### config.mk
export PLATFORM = ihp-sg13g2
export DESIGN_NAME = oled_seq_ctrl
export DESIGN_NICKNAME = d
export VERILOG_FILES = /design/src/rtl/oled_pkg.sv /design/src/rtl/oled_wdog.sv /design/src/rtl/oled_seq_ctrl.sv
export SDC_FILE = /design/constraint.sdc
export NUM_CORES = 1
export LEC_CHECK = 0
export BUFFER_PORTS_ARGS = -buffer_cell sg13g2_buf_4
export CORE_ASPECT_RATIO = 1.75
export CORE_UTILIZATION = 35
export CTS_CLUSTER_DIAMETER = 50
export DETAILED_ROUTE_END_ITERATION = 12
export GPL_TIMING_DRIVEN = 0
export PLACE_DENSITY = 0.58
export SKIP_CTS_REPAIR_TIMING = 1
export SLEW_MARGIN = 5
export SYNTH_ARGS = -nofsm -noshare
export SYNTH_HDL_FRONTEND = slang
export SYNTH_HIERARCHICAL = 1
export SYNTH_SLANG_ARGS = --single-unit
### constraint.sdc
create_clock -name sys_clk -period 2 [get_ports sys_clk]
set_input_delay 0.2 -clock sys_clk [delete_from_list [all_inputs] [get_ports sys_clk]]
set_output_delay 0.2 -clock sys_clk [all_outputs]
set_load 0.05 [all_outputs]
### src/rtl/oled_pkg.sv
// -----------------------------------------------------------------------------
// oled_pkg
//   Shared definitions for the OLED display sequencing logic: the phase
//   encoding used by the sequencer FSM, data/counter widths and the SSD1306
//   IIC slave address that every sequencer embeds in its 24-bit words.
// -----------------------------------------------------------------------------
package oled_pkg;

    // One IIC word is {slave addr, control byte, data byte}.
    localparam int DATA_W = 24;

    // Watchdog counter width; wide enough for a 5e6-cycle limit.
    localparam int WD_W = 23;

    // 7-bit address 0x3C shifted left with the write bit clear.
    localparam logic [7:0] OLED_IIC_ADDR = 8'h78;

    typedef enum logic [2:0] {
        ST_PWRUP = 3'd0,
        ST_INIT  = 3'd1,
        ST_CLEAR = 3'd2,
        ST_SHOW  = 3'd3,
        ST_WAIT  = 3'd4
    } oled_state_t;

    // True for the phases that own the IIC writer.
    function automatic logic state_owns_iic(oled_state_t s);
        return (s == ST_INIT) || (s == ST_CLEAR) || (s == ST_SHOW);
    endfunction

endpackage

### src/rtl/oled_wdog.sv
// -----------------------------------------------------------------------------
// oled_wdog
//   Free-running stall detector for the IIC writer. Counts clock cycles while
//   'run' is high; 'kick' restarts the count. 'expire' is asserted
//   combinationally on the last cycle of the allowed window so the owner can
//   react on the very next clock edge.
//
// Ports
//   clk     in   single clock, rising edge
//   rst_n   in   asynchronous active-low reset
//   run     in   count enable (IIC writer busy)
//   kick    in   synchronous counter clear, has priority over counting
//   expire  out  high while running with the count at WD_CYCLES-1
// -----------------------------------------------------------------------------
module oled_wdog
    import oled_pkg::*;
#(
    parameter int unsigned WD_CYCLES = 5000000
) (
    input  logic clk,
    input  logic rst_n,
    input  logic run,
    input  logic kick,
    output logic expire
);

    localparam logic [WD_W-1:0] WD_LAST = WD_W'(WD_CYCLES - 1);

    logic [WD_W-1:0] wd_cnt;

    always_ff @(posedge clk or negedge rst_n) begin
        if (!rst_n) begin
            wd_cnt <= '0;
        end else if (kick) begin
            wd_cnt <= '0;
        end else if (run && (wd_cnt != WD_LAST)) begin
            // Saturate at the limit so a missing kick cannot wrap around.
            wd_cnt <= wd_cnt + 1'b1;
        end
    end

    assign expire = run && (wd_cnt == WD_LAST);

endmodule

### src/rtl/oled_seq_ctrl.sv
// -----------------------------------------------------------------------------
// oled_seq_ctrl
//   Top-level phase sequencer for the temperature/humidity OLED display.
//   After a power-up delay it hands the shared IIC writer to the init
//   sequencer, then the screen-clear sequencer, then the digit renderer
//   whenever a new sensor sample (or the very first draw) is pending.
//   A watchdog on write_done restarts the panel from INIT if the writer stalls.
//
// Ports
//   sys_clk        in   single clock, rising edge
//   rst_n          in   asynchronous active-low reset
//   dht11_done     in   pulse: new sensor sample available
//   init_data      in   24-bit word from the init sequencer
//   init_finish    in   pulse with the init sequencer's last write_done
//   clear_data     in   24-bit word from the clear sequencer
//   clear_finish   in   pulse with the clear sequencer's last write_done
//   show_data      in   24-bit word from the digit renderer
//   show_finish    in   pulse with the renderer's last write_done
//   write_done     in   pulse: IIC writer finished one word
//   init_req       out  init phase active
//   clear_req      out  clear phase active
//   show_req       out  show phase active
//   init_wdone     out  write_done gated to the init sequencer
//   clear_wdone    out  write_done gated to the clear sequencer
//   show_wdone     out  write_done gated to the digit renderer
//   iic_req        out  IIC writer request (any phase active)
//   iic_data       out  word of the active phase, zero when idle
//   ready          out  high once a screen clear has completed
//   err            out  sticky watchdog flag
// -----------------------------------------------------------------------------
module oled_seq_ctrl
    import oled_pkg::*;
#(
    parameter int unsigned POWERUP_CYCLES = 1000000,
    parameter int unsigned WD_CYCLES      = 5000000
) (
    input  logic              sys_clk,
    input  logic              rst_n,
    input  logic              dht11_done,
    input  logic [DATA_W-1:0] init_data,
    input  logic              init_finish,
    input  logic [DATA_W-1:0] clear_data,
    input  logic              clear_finish,
    input  logic [DATA_W-1:0] show_data,
    input  logic              show_finish,
    input  logic              write_done,
    output logic              init_req,
    output logic              clear_req,
    output logic              show_req,
    output logic              init_wdone,
    output logic              clear_wdone,
    output logic              show_wdone,
    output logic              iic_req,
    output logic [DATA_W-1:0] iic_data,
    output logic              ready,
    output logic              err
);

    localparam int PW_W = (POWERUP_CYCLES > 1) ? $clog2(POWERUP_CYCLES) : 1;
    localparam logic [PW_W-1:0] PW_LAST = PW_W'(POWERUP_CYCLES - 1);

    oled_state_t     state;
    oled_state_t     state_nxt;
    logic [PW_W-1:0] pwr_cnt;
    logic            refresh_pend;
    logic            clear_done;
    logic            show_entry;
    logic            state_chg;
    logic            wd_kick;
    logic            wd_expire;

    // -------------------------------------------------------------------------
    // Next-state logic. Only the active phase's finish is honoured; finishes
    // from the other requesters fall through the case untouched.
    // -------------------------------------------------------------------------
    always_comb begin
        state_nxt  = state;
        clear_done = 1'b0;
        show_entry = 1'b0;
        case (state)
            ST_PWRUP: if (pwr_cnt == PW_LAST) state_nxt = ST_INIT;
            ST_INIT:  if (init_finish)        state_nxt = ST_CLEAR;
            ST_CLEAR: if (clear_finish)       state_nxt = ST_WAIT;
            ST_SHOW:  if (show_finish)        state_nxt = ST_WAIT;
            // A sample arriving in WAIT starts SHOW on the next edge without
            // first passing through the pending flag.
            ST_WAIT:  if (refresh_pend || dht11_done) state_nxt = ST_SHOW;
            default:  state_nxt = ST_PWRUP;
        endcase

        // Stalled writer: restart the panel; overrides any finish this cycle.
        if (wd_expire) state_nxt = ST_INIT;

        clear_done = (state == ST_CLEAR) && (state_nxt == ST_WAIT);
        show_entry = (state == ST_WAIT)  && (state_nxt == ST_SHOW);
        state_chg  = (state_nxt != state);
    end

    // -------------------------------------------------------------------------
    // State, registered request decodes, power-up timer, flags.
    // Requests are decoded from state_nxt so they rise with the state itself.
    // -------------------------------------------------------------------------
    always_ff @(posedge sys_clk or negedge rst_n) begin
        if (!rst_n) begin
            state        <= ST_PWRUP;
            init_req     <= 1'b0;
            clear_req    <= 1'b0;
            show_req     <= 1'b0;
            pwr_cnt      <= '0;
            refresh_pend <= 1'b0;
            ready        <= 1'b0;
            err          <= 1'b0;
        end else begin
            state     <= state_nxt;
            init_req  <= (state_nxt == ST_INIT);
            clear_req <= (state_nxt == ST_CLEAR);
            show_req  <= (state_nxt == ST_SHOW);

            if ((state == ST_PWRUP) && (pwr_cnt != PW_LAST)) begin
                pwr_cnt <= pwr_cnt + 1'b1;
            end

            // Single-deep refresh queue. Entering SHOW consumes it; the first
            // WAIT after a clear queues one draw so digits appear immediately.
            if (show_entry) begin
                refresh_pend <= 1'b0;
            end else if (dht11_done || clear_done) begin
                refresh_pend <= 1'b1;
            end

            if (wd_expire) begin
                err   <= 1'b1;
                ready <= 1'b0;
            end else if (clear_done) begin
                ready <= 1'b1;
            end
        end
    end

    // -------------------------------------------------------------------------
    // IIC writer interface
    // -------------------------------------------------------------------------
    assign iic_req     = init_req | clear_req | show_req;
    assign init_wdone  = write_done & init_req;
    assign clear_wdone = write_done & clear_req;
    assign show_wdone  = write_done & show_req;

    always_comb begin
        iic_data = '0;
        case (state)
            ST_INIT:  iic_data = init_data;
            ST_CLEAR: iic_data = clear_data;
            ST_SHOW:  iic_data = show_data;
            default:  iic_data = '0;
        endcase
    end

    // The count restarts on every completed word and on every phase change,
    // so it measures the gap since the writer last made progress.
    assign wd_kick = write_done | state_chg | wd_expire;

    oled_wdog #(
        .WD_CYCLES (WD_CYCLES)
    ) u_wdog (
        .clk    (sys_clk),
        .rst_n  (rst_n),
        .run    (iic_req),
        .kick   (wd_kick),
        .expire (wd_expire)
    );

endmodule

# Word level (Yosys, flattened, before mapping)
# Cells that the tools add are included.
[word_totals]
regBits = 52
latch_bits = 0
ram_bits = 0
romBits = 0
inputBits = 79
wordCells = 56
n_memories = 0
[op_classes]
n_addsub = 2
n_mul = 0
div_mod_pow = 0
magnitude_cmp = 0
eq_ne = 13
shift = 0
n_mux = 14
bitwise = 7
reduce_logical = 11
[op_table]
columns = ["operator", "n"]
rows = [
  ["$pmux W24 S3", 1],
  ["$mux W23", 2],
  ["$add A23 B1 Y23 const B", 1],
  ["$eq A23 B23 Y1 const B", 1],
  ["$ne A23 B23 Y1 const B", 1],
  ["$add A20 B1 Y20 const B", 1],
  ["$eq A20 B20 Y1 const B", 1],
  ["$ne A20 B20 Y1 const B", 1],
  ["$mux W3", 6],
  ["$pmux W3 S5", 1],
  ["$eq A3 B2 Y1 const B", 4],
  ["$eq A3 B1 Y1 const B", 2],
  ["$eq A3 B3 Y1 const B", 2],
  ["$reduce_bool A2 Y1", 3],
  ["$logic_and A1 B1 Y1", 5],
  ["$mux W1", 4],
  ["$or A1 B1 Y1", 4],
  ["$and A1 B1 Y1", 3],
  ["$logic_not A3 Y1", 1],
  ["$ne A3 B3 Y1", 1],
  ["$logic_or A1 B1 Y1", 2],
]

# Longest topological paths before layout
# Gate-level depths: netlist (run 1).
[depth]
depth_word = 9
ltp_mapped = 16

# Cells and area by module
# The synthesis (run 1) kept the hierarchy.
[modules_own_cells]
columns = ["mod", "n_inst", "cells_each", "area_each_um2", "seq_area_each_um2"]
rows = [
  ["oled_seq_ctrl", 1, 234, 3680.5, 1420.7],
  ["oled_wdog", 1, 129, 2233.5, 1126.7],
]

# Worst setup path before layout (run 1)
# OpenSTA, ideal clock, no wires.
[synth_path]
kind = "register -> register"
from = "register init_req"
to = "register u_wdog.wd_cnt[5]"
t_arrival_ns = 1.818
t_required_ns = 1.879
slack_ns = 0.060
stages_incl_launch_ff = 13
n_path_buf = 4
cell_sequence = "dfrbpq_1 or3_1 buf_1 and2_1 buf_1 a21oi_1 nand3_1 a21o_1 a21o_1 buf_1 buf_1 a21oi_1 nor2b_1"
[synth_via]
elab_chain_len = 8
[synth_lines]
columns = ["element", "line_no", "rtl"]
rows = [
  ["start: declaration", "oled_seq_ctrl.sv:47", "output logic init_req,"],
  ["start signal: assignment", "oled_seq_ctrl.sv:115", "init_req <= (state_nxt == ST_INIT);"],
  ["$or A1 B1 Y1 * (2 in a row)", "oled_seq_ctrl.sv:143", "assign iic_req = init_req | clear_req | show_req;"],
  ["named net iic_req", "oled_seq_ctrl.sv:53", "output logic iic_req,"],
  ["$logic_and A1 B1 Y1 *", "oled_wdog.sv:42", "assign expire = run && (wd_cnt == WD_LAST);"],
  ["named net wd_expire", "oled_seq_ctrl.sv:70", "logic wd_expire;"],
  ["$mux W3 *", "oled_seq_ctrl.sv:92", "if (wd_expire) state_nxt = ST_INIT;"],
  ["named net state_nxt[0]", "oled_seq_ctrl.sv:63", "oled_state_t state_nxt;"],
  ["$ne A3 B3 Y1 *", "oled_seq_ctrl.sv:96", "state_chg = (state_nxt != state);"],
  ["$or A1 B1 Y1 * (2 in a row)", "oled_seq_ctrl.sv:160", "assign wd_kick = write_done | state_chg | wd_expire;"],
  ["named net wd_kick", "oled_seq_ctrl.sv:69", "logic wd_kick;"],
  ["$mux W23 or $reduce_bool A2 Y1 (tied branches)", "n/a", ""],
  ["end signal: assignment", "oled_wdog.sv:38", "wd_cnt <= wd_cnt + 1'b1;"],
  ["end: declaration", "oled_wdog.sv:29", "logic [WD_W-1:0] wd_cnt;"],
]
# The timed path passes the listed nets; every way through them passes the cells marked *.
# A chain may end at the register's enable or synchronous reset.

# Worst setup path in the final report (run 1)
[layout_path]
from = "register u_wdog.wd_cnt[0]"
to = "register u_wdog.wd_cnt[5]"
[layout_via]
elab_chain_len = 7
[layout_lines]
columns = ["element", "line_no"]
rows = [
  ["$eq A23 B23 Y1 *", "oled_wdog.sv:42"],
  ["$logic_and A1 B1 Y1 *", "oled_wdog.sv:42"],
  ["named net wd_expire", "oled_seq_ctrl.sv:70"],
  ["$mux W3 *", "oled_seq_ctrl.sv:92"],
  ["named net state_nxt[0]", "oled_seq_ctrl.sv:63"],
  ["$ne A3 B3 Y1 *", "oled_seq_ctrl.sv:96"],
  ["$or A1 B1 Y1 * (2 in a row)", "oled_seq_ctrl.sv:160"],
  ["named net wd_kick", "oled_seq_ctrl.sv:69"],
  ["$mux W23 or $reduce_bool A2 Y1 (tied branches)", "n/a"],
]
# The timed path passes the listed nets; every way through them passes the cells marked *. The select of a mux whose other input is x is not followed.

==> metrics.yaml, run 1 <==
place_area_mm2: 0.00771
syn_avg_cell_area_um2: 16.3
ir_worst_vdd_mv: 3.75
worstPathCellList: "and4_1 > buf_8 > and3_1 > and4_2 > buf_8 > and2_2 > buf_8 > a21oi_1 > nand3_1 > a21o_1 > a21o_2 > buf_8 > buf_4 > a21oi_1 > nor2b_1"
outcome: "completed"
clk_pin_slew_worst_paths_ns: 0.03
nFillCells: 998
drv_slew: 0
fin_nets: 601
grt.overflow.total: 0
relSlewSlack_pct: 84.7
die_w_um: 133
instances_no_fill: 524
drive_gt1_share_pct: 27.7
areaGrowthSynthToFinish_pct: 37.0
slowest_stage: "and4_2"
crit_path_max_fanout: 8
grt_pass1_vias: 3252
drv_fanout: 0
cts_buffer_depth: 2
cts.sinks: 52
synth_area_leaders: "dfrbpq_1, mux2_1, nor2_1"
max_cap_violations: 0
max_freq_mhz: 526
crit_type: "reg -> reg"
crit_arrival_ns: 1.96
rows: 45
start_kind: "flop"
die_area_mm2: 0.0276
ys_ff_latch: 52
cp_data_required_time_ns: 2.06
finalHoldViolCount: 0
grt_max_degree: 9
synth_cells: 363
clockRootBuffer: "buf_8"
worst_clock_skew_ns: 0.00218
final_cell_area_mm2: 0.00810
setup_viol_count_final: 0
detail-route-antenna-nets: 0
layout_common_cells: "buf_4, nor2_1, dfrbpq_1, buf_1, mux2_1"
worst_hold_slack_ns: 0.275
critPathCapture: "u_wdog/wd_cnt[5]"
place.port_buffers: 111
crit_top_cell: "buf_8"
drt-total-wl_um: 16300
taps: 0
track_usage_pct: 8.33
num_vias: 3211
ys.flop_type: "dfrbpq_1"
cts_tree: "built"
avgRoutedWirePerCell_um: 31.2
cp-end-kind: "flop"
antenna_found_initial: 0
grt_pass1_wl_um: 24300
core_mm2: 0.0167
fin_crit_sh_pct: 95.1
startpoint: "u_wdog/wd_cnt[0]"
worstHoldPathType: "in -> reg"
timing.rr.end: "u_wdog/wd_cnt[5]"
finalCriticalPeriod_ns: 1.90
final_common_cell: "buf_4"
routed_via_density: 6.13
place_congestion: 0.685
synth_fp_nets: 442
p_per_area_mw_per_mm2: 475
drc_errors: 0
worst_pin_slew_ns: 0.385
yosysTopAreaCellShare_pct: 43.1
fin_tns_setup_ns: 0
synth_top_cell_by_area: "dfrbpq_1"
cts-buffers-inserted: 9
ff2ff_setup_slack_ns: 0.1
synthDistinctLibCells: 31
antenna_cells: 0
die_height_um: 207
dp.cells: 500
syn_area_mm2: 0.00591
drt-pass1-iter-count: 4
drt-initial-drc-count: 208
dp_hpwl_um: 13800
slowest_delay_ns: 0.21
ios: 112
power_leakage_nw: 586
clock_latency_ns: 0.18
r2r_cells: 15
h-tree-depth: 3
yosys_warnings: 4
reg2reg_from: "u_wdog/wd_cnt[0]"
start_util_pct: 35.5
ys_seq_area_share_pct: 43.1
[cell families after synthesis]
| group | after synthesis | synth area share, % |
|---|---|---|
| AO/OA/AOI/OAI | 52 | 9.07 |
| AND/OR/NAND/NOR | 168 | 27.1 |
| buffers and inverters | 33 | 4.97 |
| flip-flops | 52 | 43.1 |
| multiplexers | 26 | 7.98 |
| XOR/XNOR | 32 | 7.85 |
[flip-flops by register name (all words and copies together), names as in the netlist]
register       flops
show_req           1
ready              1
clear_req          1
u_wdog/wd_cnt     23
state              3
refresh_pend       1
init_req           1
err                1
pwr_cnt           20
[worst max-delay path: cells and delay by family, from the launching register on]
kind	cells	cell delay [ns]
and+or+nand+nor	6	0.76
AOI/OAI and AO/OA	4	0.33
buffers and inverters	5	0.49
DFF	1	0.20
[where the power goes]
| part | switching, mW | internal [mW] | total, mW |
|---|---|---|---|
| Combinational | 0.927 | 0.667 | 1.59 |
| Clock | 0.252 | 0.337 | 0.589 |
| Sequential | 0.0767 | 1.59 | 1.66 |
| Total | 1.26 | 2.59 | 3.85 |
[stage by stage]
stage | utilization, % | total power, mW | setup WS (ns)
finish | 48.6 | 3.85 | 0.0973
global route | 48.6 | 4.02 | -0.00193
CTS | 47.7 | 3.80 | -0.703
detailed placement | 46.3 | 3.21 | -0.667
global placement | 45.2 | 3.13 | -0.311
floorplan | - | 2.60 | 0.0602
[worst min-delay path by stage]
stage,startpoint,to,slack [ns],cells past startpoint
3_5_place_dp,ready,ready,0.28,2
6_report,show_finish,show_req,0.27,3
3_3_place_gp,pwr_cnt[4],pwr_cnt[4],0.27,1
4_1_cts,show_finish,show_req,0.27,3
2_1_floorplan,pwr_cnt[4],pwr_cnt[4],0.25,1
5_1_grt,show_finish,show_req,0.27,3
[Yosys cell counts, types with 12 or more instances]
cell type   n
a21oi_1    12
buf_1      16
nand4_1    12
dfrbpq_1   52
a22oi_1    25
xnor2_1    17
nand3_1    15
nand2_1    14
mux2_1     26
xor2_1     15
nor2_1     54
[metal layers]
layer	wire [um]	vias to the layer above	GRT usage (%)	share of wire [%]
Metal4	787	0	0.934	4.8
Metal5	0	-	0	0
Metal2	10400	1476	25.1	64
Metal1	-	1657	-	-
Metal3	5160	78	9.36	32
[cell type report]
class,instances,area (um^2),area share [%]
flip-flops and latches,52,2550,31.5
clock buffers,9,212,2.62
inverters,11,59.9,0.739
plain buffers,19,214,2.64
repair buffers,151,1950,24.1
multi-input cells,278,3090,38.1
clock inverters,4,21.8,0.269
Note: power is estimated with default switching activity, not from simulation.
==> inputs of run 2 (changes only) <==
Settings changed: PLACE_DENSITY 0.58 to 0.57, SETUP_SLACK_MARGIN set to 0.15, SYNTH_HIERARCHICAL 1 to unset.
==> run 2 against run 1 <==
- wire length is 11% higher
- global-route usage is 0.24 points lower
- design area grew 13%
- critical path depth shrank 2
- flip-flop and latch count did not move
- clock-buffer cell count did not move
- register-to-register slack better by 0.12 ns
- largest power group is now combinational logic
==> metrics.yaml, run 2 <==
instances_no_fill: 585  # was 524
detail-route-antenna-nets: 0  # unchanged
seqCellArea_mm2: 0.00257  # was 0.00255 mm^2
cts_buffer_depth: 2  # unchanged
cp-end-kind: "flop"  # unchanged
wl_metal4_um: 873  # was 787 um
drt-metal2-wl_um: 9840  # was 10400 um
worstHoldPathType: "in -> async"  # was in -> reg
r2r_cells: 13  # was 15
final_common_cell: "buf_4"  # unchanged
synth_fp_nets: 484  # was 442
track_usage_pct: 8.09  # was 8.33%
grt_pass1_wl_um: 26600  # was 24300 um
dp_slack_ns: -0.331  # was -0.667 ns
total_power_mw: 5.34  # was 3.85 mW
die_w_um: 138  # was 133 um
place_congestion: 0.644  # was 0.685
largest-register: "u_wdog.wd_cnt"  # was u_wdog/wd_cnt
drive_gt1_share_pct: 35.9  # was 27.7%
cts_tree: "built"  # unchanged
worst_clock_skew_ns: 0.00351  # was 0.00218 ns
ir_worst_vdd_mv: 4.66  # was 3.75 mV
start_util_pct: 35.9  # was 35.5%
place.port_buffers: 111  # unchanged
antenna_found_initial: 0  # unchanged
crit_path_max_fanout: 8  # unchanged
num_vias: 3677  # was 3211
drc_errors: 0  # unchanged
ff2ff_setup_slack_ns: 0.22  # was 0.1 ns
multi_input_area_mm2: 0.00348  # was 0.00309 mm^2
taps: 0  # unchanged
yosysTopAreaCellShare_pct: 38.9  # was 43.1%
fin_nets: 662  # was 601
slowest_stage: "and4_2"  # unchanged
fin_crit_sh_pct: 89.1  # was 95.1%
drv_fanout: 0  # unchanged
layout_common_cells: "buf_4, buf_1, mux2_1, dfrbpq_1, nor2_1"  # was buf_4, nor2_1, dfrbpq_1, buf_1, mux2_1
power_leakage_nw: 631  # was 586 nW
dp.cells: 547  # was 500
clock_latency_ns: 0.18  # about the same
dp_hpwl_um: 15100  # was 13800 um
synth_top_cell_by_area: "dfrbpq_1"  # unchanged
die_area_mm2: 0.0299  # was 0.0276 mm^2
core_mm2: 0.0182  # was 0.0167 mm^2
crit_type: "reg -> reg"  # unchanged
largest_register_ffs: 23  # unchanged
top_regs: "u_wdog.wd_cnt x23, pwr_cnt x20, state x3"  # was u_wdog/wd_cnt x23, pwr_cnt x20, state x3
rsz0062_at_grt: "yes"
finalHoldViolCount: 0  # unchanged
synthDistinctLibCells: 35  # was 31
avgRoutedWirePerCell_um: 31.0  # was 31.2 um
finalCriticalPeriod_ns: 1.78  # was 1.90 ns
reg2reg_from: "u_wdog.wd_cnt[0]"  # was u_wdog/wd_cnt[0]
drv_slew: 0  # unchanged
final_core_util_pct: 50.3  # was 48.6%
syn_area_mm2: 0.00656  # was 0.00591 mm^2
cp_data_required_time_ns: 2.06  # about the same
antenna_cells: 0  # unchanged
max_freq_mhz: 561  # was 526 MHz
relSlewSlack_pct: 88.5  # was 84.7%
clk_pin_slew_worst_paths_ns: 0.03  # about the same
grt.overflow.total: 0  # unchanged
rows: 47  # was 45
grt_max_degree: 9  # unchanged
timing.rr.end: "u_wdog.wd_cnt[8]"  # was u_wdog/wd_cnt[5]
worstPathCellList: "and4_2 > and2_1 > buf_8 > nand4_1 > buf_4 > a21o_1 > a21o_1 > buf_4 > buf_4 > buf_8 > buf_8 > nor3_2 > mux2_1"  # was and4_1 > buf_8 > and3_1 > and4_2 > buf_8 > and2_2 > buf_8 > a21oi_1 > nand3_1 > a21o_1 > a21o_2 > buf_8 > buf_4 > a21oi_1 > nor2b_1
start_kind: "flop"  # unchanged
ys_ff_latch: 52  # unchanged
syn_avg_cell_area_um2: 16.2  # was 16.3 um^2
cts.sinks: 52  # unchanged
setup_viol_count_final: 0  # unchanged
drt-total-wl_um: 18100  # was 16300 um
synth_area_leaders: "dfrbpq_1, mux2_1, nor3_2"  # was dfrbpq_1, mux2_1, nor2_1
h-tree-depth: 3  # unchanged
cts-buffers-inserted: 9  # unchanged
ios: 112  # unchanged
fin_tns_setup_ns: 0  # unchanged
synth_common_cells: "dfrbpq_1, mux2_1, nor2_1"  # was nor2_1, dfrbpq_1, mux2_1
crit_arrival_ns: 1.84  # was 1.96 ns
p_per_area_mw_per_mm2: 582  # was 475 mW/mm^2
ys_seq_area_share_pct: 38.9  # was 43.1%
drt-pass1-iter-count: 4  # unchanged
synth.most_common_cell: "dfrbpq_1"  # was nor2_1
slowest_delay_ns: 0.22  # was 0.21 ns
metal3_length_um: 7400  # was 5160 um
areaGrowthSynthToFinish_pct: 40.0  # was 37.0%
drt-initial-drc-count: 289  # was 208
die_height_um: 216  # was 207 um
routed_via_density: 6.29  # was 6.13
grt_pass1_vias: 3441  # was 3252
max_cap_violations: 0  # unchanged
clockRootBuffer: "buf_8"  # unchanged
finalWorstSetupSlack_ns: 0.217  # was 0.0973 ns
nFillCells: 1089  # was 998
yosys_warnings: 1  # was 4
ys.flop_type: "dfrbpq_1"  # unchanged
outcome: "completed"  # unchanged
synth_cells: 405  # was 363
worst_pin_slew_ns: 0.290  # was 0.385 ns
-- run 2: worst max-delay path by stage --
stage / start / end / slack (ns) / cells after the start
finish: u_wdog.wd_cnt[0] / u_wdog.wd_cnt[8] / 0.22 / 13
global placement: init_req / u_wdog.wd_cnt[14] / 0.15 / 11
detailed placement: init_req / u_wdog.wd_cnt[0] / -0.33 / 13
global route: clear_req / u_wdog.wd_cnt[8] / 0.12 / 14
CTS: init_req / u_wdog.wd_cnt[0] / -0.37 / 13
floorplan: init_req / u_wdog.wd_cnt[0] / 0.24 / 11
-- run 2: through the flow --
step | hold WS [ns] | cell area, um^2
3_5_place_dp | 0.274 | 8390
2_1_floorplan | 0.259 | 6560
6_report | 0.217 | 9180
5_1_grt | 0.201 | 9180
4_1_cts | 0.207 | 8630
3_3_place_gp | 0.272 | 8170
-- run 2: kinds of logic (layout without fill, tap and decap cells) --
kind of cell    count (synthesis)  count (layout)  synth area share [%]
simple gates                  166             166                  25.5
buf+inv                        62             242                  9.19
compound gates                 58              58                  9.15
flops                          52              52                  38.9
mux                            44              44                  12.2
xor+xnor                       23              23                  5.09
-- run 2: power by group --
group | internal (mW) | total (mW) | switching (mW)
Clock | 0.337 | 0.597 | 0.260
Combinational | 1.43 | 3.09 | 1.67
Sequential | 1.59 | 1.65 | 0.0682
-- run 2: cell type report --
| cell class | instances | share of cell area [%] |
|---|---|---|
| buffer | 31 | 4.70 |
| clock buffer | 9 | 2.31 |
| clock inverter | 4 | 0.237 |
| inverter | 31 | 1.90 |
| multi-input combinational | 291 | 37.9 |
| sequential | 52 | 28.0 |
| timing repair buffer | 167 | 25.0 |
-- run 2: critical path: cells and delay by family, from the launching register on --
family                 cells  cell delay (ns)
AO/OA/AOI/OAI              2             0.27
buffers and inverters      6             0.55
flip-flops                 1             0.20
multiplexers               1             0.12
AND/OR/NAND/NOR            4             0.53
-- run 2: routing by layer --
metal / global-route usage [%] / up-vias / part of all wire, %
Metal5: 0 / - / 0
Metal4: 0.0919 / 0 / 4.8
Metal3: 10.7 / 113 / 41
Metal2: 23.1 / 1733 / 54
Metal1: - / 1831 / -
==> inputs of run 3 (changes only) <==
Settings changed: PLACE_DENSITY 0.57 to unset, PLACE_DENSITY_LB_ADDON set to 0.08.
==> run 3 against run 2 <==
- power is 2.7% lower
- largest cell class unchanged
- highest routed layer is now Metal5
- worst hold slack lost 0.0091 ns
- critical endpoint is now u_wdog.wd_cnt[20]
- flip-flop and latch count is the same
- worst setup slack worse by 0.040 ns
- first-iteration DRC count fell by 31%
==> metrics.yaml, run 3 (synthesized netlist as in run 2, its figures left out) <==
fin_crit_sh_pct: 91.1  # was 89.1%
fin_nets: 681  # was 662
avgRoutedWirePerCell_um: 28.6  # was 31.0 um
grt_pass1_vias: 3485  # was 3441
finalCriticalPeriod_ns: 1.82  # was 1.78 ns
grt_max_degree: 9  # unchanged
drv_slew: 0  # unchanged
cp_data_required_time_ns: 2.06  # about the same
drc_errors: 0  # unchanged
power_leakage_nw: 627  # was 631 nW
drv_fanout: 0  # unchanged
drt-initial-drc-count: 199  # was 289
crit_path_max_fanout: 8  # unchanged
worst_pin_slew_ns: 0.286  # was 0.290 ns
die_area_mm2: 0.0299  # unchanged
drt-pass1-iter-count: 4  # unchanged
clkPwrFrac_pct: 11.6  # was 11.2%
areaGrowthSynthToFinish_pct: 40.9  # was 40.0%
p_per_area_mw_per_mm2: 563  # was 582 mW/mm^2
final_core_util_pct: 50.6  # was 50.3%
worst_clock_skew_ns: 0.00408  # was 0.00351 ns
final_common_cell: "buf_4"  # unchanged
layout_common_cells: "buf_4, buf_1, mux2_1, dfrbpq_1, nor2_1"  # unchanged
place_area_mm2: 0.00840  # was 0.00839 mm^2
drive_gt1_share_pct: 35.3  # was 35.9%
clk_pin_slew_worst_paths_ns: 0.03  # about the same
busiest_layer: "Metal2"  # unchanged
instances_no_fill: 604  # was 585
grt_pass1_wl_um: 25400  # was 26600 um
worstPathCellList: "nor3_2 > inv_4 > and4_2 > nand4_1 > buf_2 > nand4_1 > buf_1 > a21oi_2 > buf_4 > buf_4 > buf_8 > buf_4 > a21oi_1 > mux2_1"  # was and4_2 > and2_1 > buf_8 > nand4_1 > buf_4 > a21o_1 > a21o_1 > buf_4 > buf_4 > buf_8 > buf_8 > nor3_2 > mux2_1
max_cap_violations: 0  # unchanged
cts.sinks: 52  # unchanged
ios: 112  # unchanged
ir_worst_vdd_mv: 7.43  # was 4.66 mV
worstHoldPathType: "in -> reg"  # was in -> async
seqPwrFrac_pct: 31.8  # was 31.0%
slowest_delay_ns: 0.20  # was 0.22 ns
top_regs: "u_wdog.wd_cnt x23, pwr_cnt x20, state x3"  # unchanged
power.switching_mw: 1.95  # was 1.99 mW
crit_top_cell: "buf_4"
routed_via_density: 6.12  # was 6.29
cp-end-kind: "flop"  # unchanged
use_metal3_pct: 11.0  # was 10.7%
taps: 0  # unchanged
crit_arrival_ns: 1.88  # was 1.84 ns
largest_register_ffs: 23  # unchanged
place_congestion: 0.600  # was 0.644
largest-register: "u_wdog.wd_cnt"  # unchanged
start_kind: "flop"  # unchanged
dp.cells: 548  # was 547
place.port_buffers: 111  # unchanged
antenna_found_initial: 0  # unchanged
grt.overflow.total: 0  # unchanged
rsz0062_at_grt: "no"  # was yes
outcome: "completed"  # unchanged
die_w_um: 138  # unchanged
die_height_um: 216  # unchanged
cts-buffers-inserted: 9  # unchanged
finalWorstSetupSlack_ns: 0.178  # was 0.217 ns
cts_tree: "built"  # unchanged
p_comb_share_pct: 56.6  # was 57.9%
dp_hpwl_um: 13900  # was 15100 um
clock_latency_ns: 0.18  # about the same
metal4_usage_pct: 0.291  # was 0.0919%
detail-route-antenna-nets: 0  # unchanged
clockRootBuffer: "buf_8"  # unchanged
crit_type: "reg -> reg"  # unchanged
crit_family: "buffers and inverters"  # unchanged
core_mm2: 0.0182  # unchanged
p_int_mw: 3.25  # was 3.35 mW
slowest_stage: "dfrbpq_2"  # was and4_2
num_vias: 3698  # was 3677
h-tree-depth: 3  # unchanged
use_metal2_pct: 20.2  # was 23.1%
critPathBufInv: 7  # was 6
dp_slack_ns: -0.307  # was -0.331 ns
start_util_pct: 35.9  # unchanged
relSlewSlack_pct: 88.6  # was 88.5%
drt-total-wl_um: 17300  # was 18100 um
rows: 47  # unchanged
max_freq_mhz: 549  # was 561 MHz
final_cell_area_mm2: 0.00923  # was 0.00918 mm^2
cts_buffer_depth: 2  # unchanged
sw_frac_of_total_pct: 37.4  # was 37.3%
track_usage_pct: 7.60  # was 8.09%
antenna_cells: 0  # unchanged
finalHoldViolCount: 0  # unchanged
setup_viol_count_final: 0  # unchanged
## run 3: cell types whose count changed in the layout (fill, tap and decap cells not counted), sizes merged
| cell | before | now |
|---|---|---|
| buf | 207 | 226 |
## run 3: cell type report
| cell class | count | area (um^2) |
|---|---|---|
| sequential | 52 | 2570 |
| buffer | 31 | 432 |
| timing repair buffer | 186 | 2330 |
| clock buffer | 9 | 212 |
| clock inverter | 4 | 21.8 |
| multi-input combinational | 291 | 3490 |
| fill | 1085 | 9020 |
| inverter | 31 | 174 |
## run 3: power by group through the flow
stage	combinational, mW	clock, mW	sequential [mW]
after CTS	2.60	0.615	1.66
after detailed placement	2.59	0	1.67
final	2.94	0.603	1.65
after global routing	3.12	0.654	1.66
after global placement	2.45	0	1.67
after floorplan	1.68	0	1.68
## run 3: worst paths after layout
kind	start	endpoint	slack (ns)	depth (start not counted)
max in group asynchronous	rst_n	pwr_cnt[17]	0.91	5
worst min-delay path	clear_finish	ready	0.21	3
min in group asynchronous	rst_n	u_wdog.wd_cnt[5]	0.35	2
worst max-delay path	show_req	u_wdog.wd_cnt[20]	0.18	14
worst max register to register	show_req	u_wdog.wd_cnt[20]	0.18	14
worst min register to register	pwr_cnt[5]	pwr_cnt[5]	0.28	1
## run 3: metrics by stage
stage	power (mW)	hold slack [ns]	TNS, ns
floorplan	3.36	0.259	0
global placement	4.12	0.271	0
detailed placement	4.26	0.273	-6.16
CTS	4.87	0.196	-6.64
global route	5.44	0.200	0
finish	5.20	0.207	0
## run 3: per-layer routing
| layer | vias to the layer above | share of wire, % | wire length [um] |
|---|---|---|---|
| Metal4 | 3 | 3.3 | 579 |
| Metal5 | - | 0.11 | 19 |
| Metal3 | 90 | 43 | 7500 |
| Metal1 | 1869 | - | - |
| Metal2 | 1736 | 53 | 9200 |
## run 3: worst reg2reg max path, stage by stage, from the launching register on
cell	delay (ns)
dfrbpq_2	0.20
nor3_2	0.18
inv_4	0.05
and4_2	0.12
nand4_1	0.05
buf_2	0.10
nand4_1	0.16
buf_1	0.12
a21oi_2	0.07
buf_4	0.10
buf_4	0.12
buf_8	0.08
buf_4	0.13
a21oi_1	0.09
mux2_1	0.14
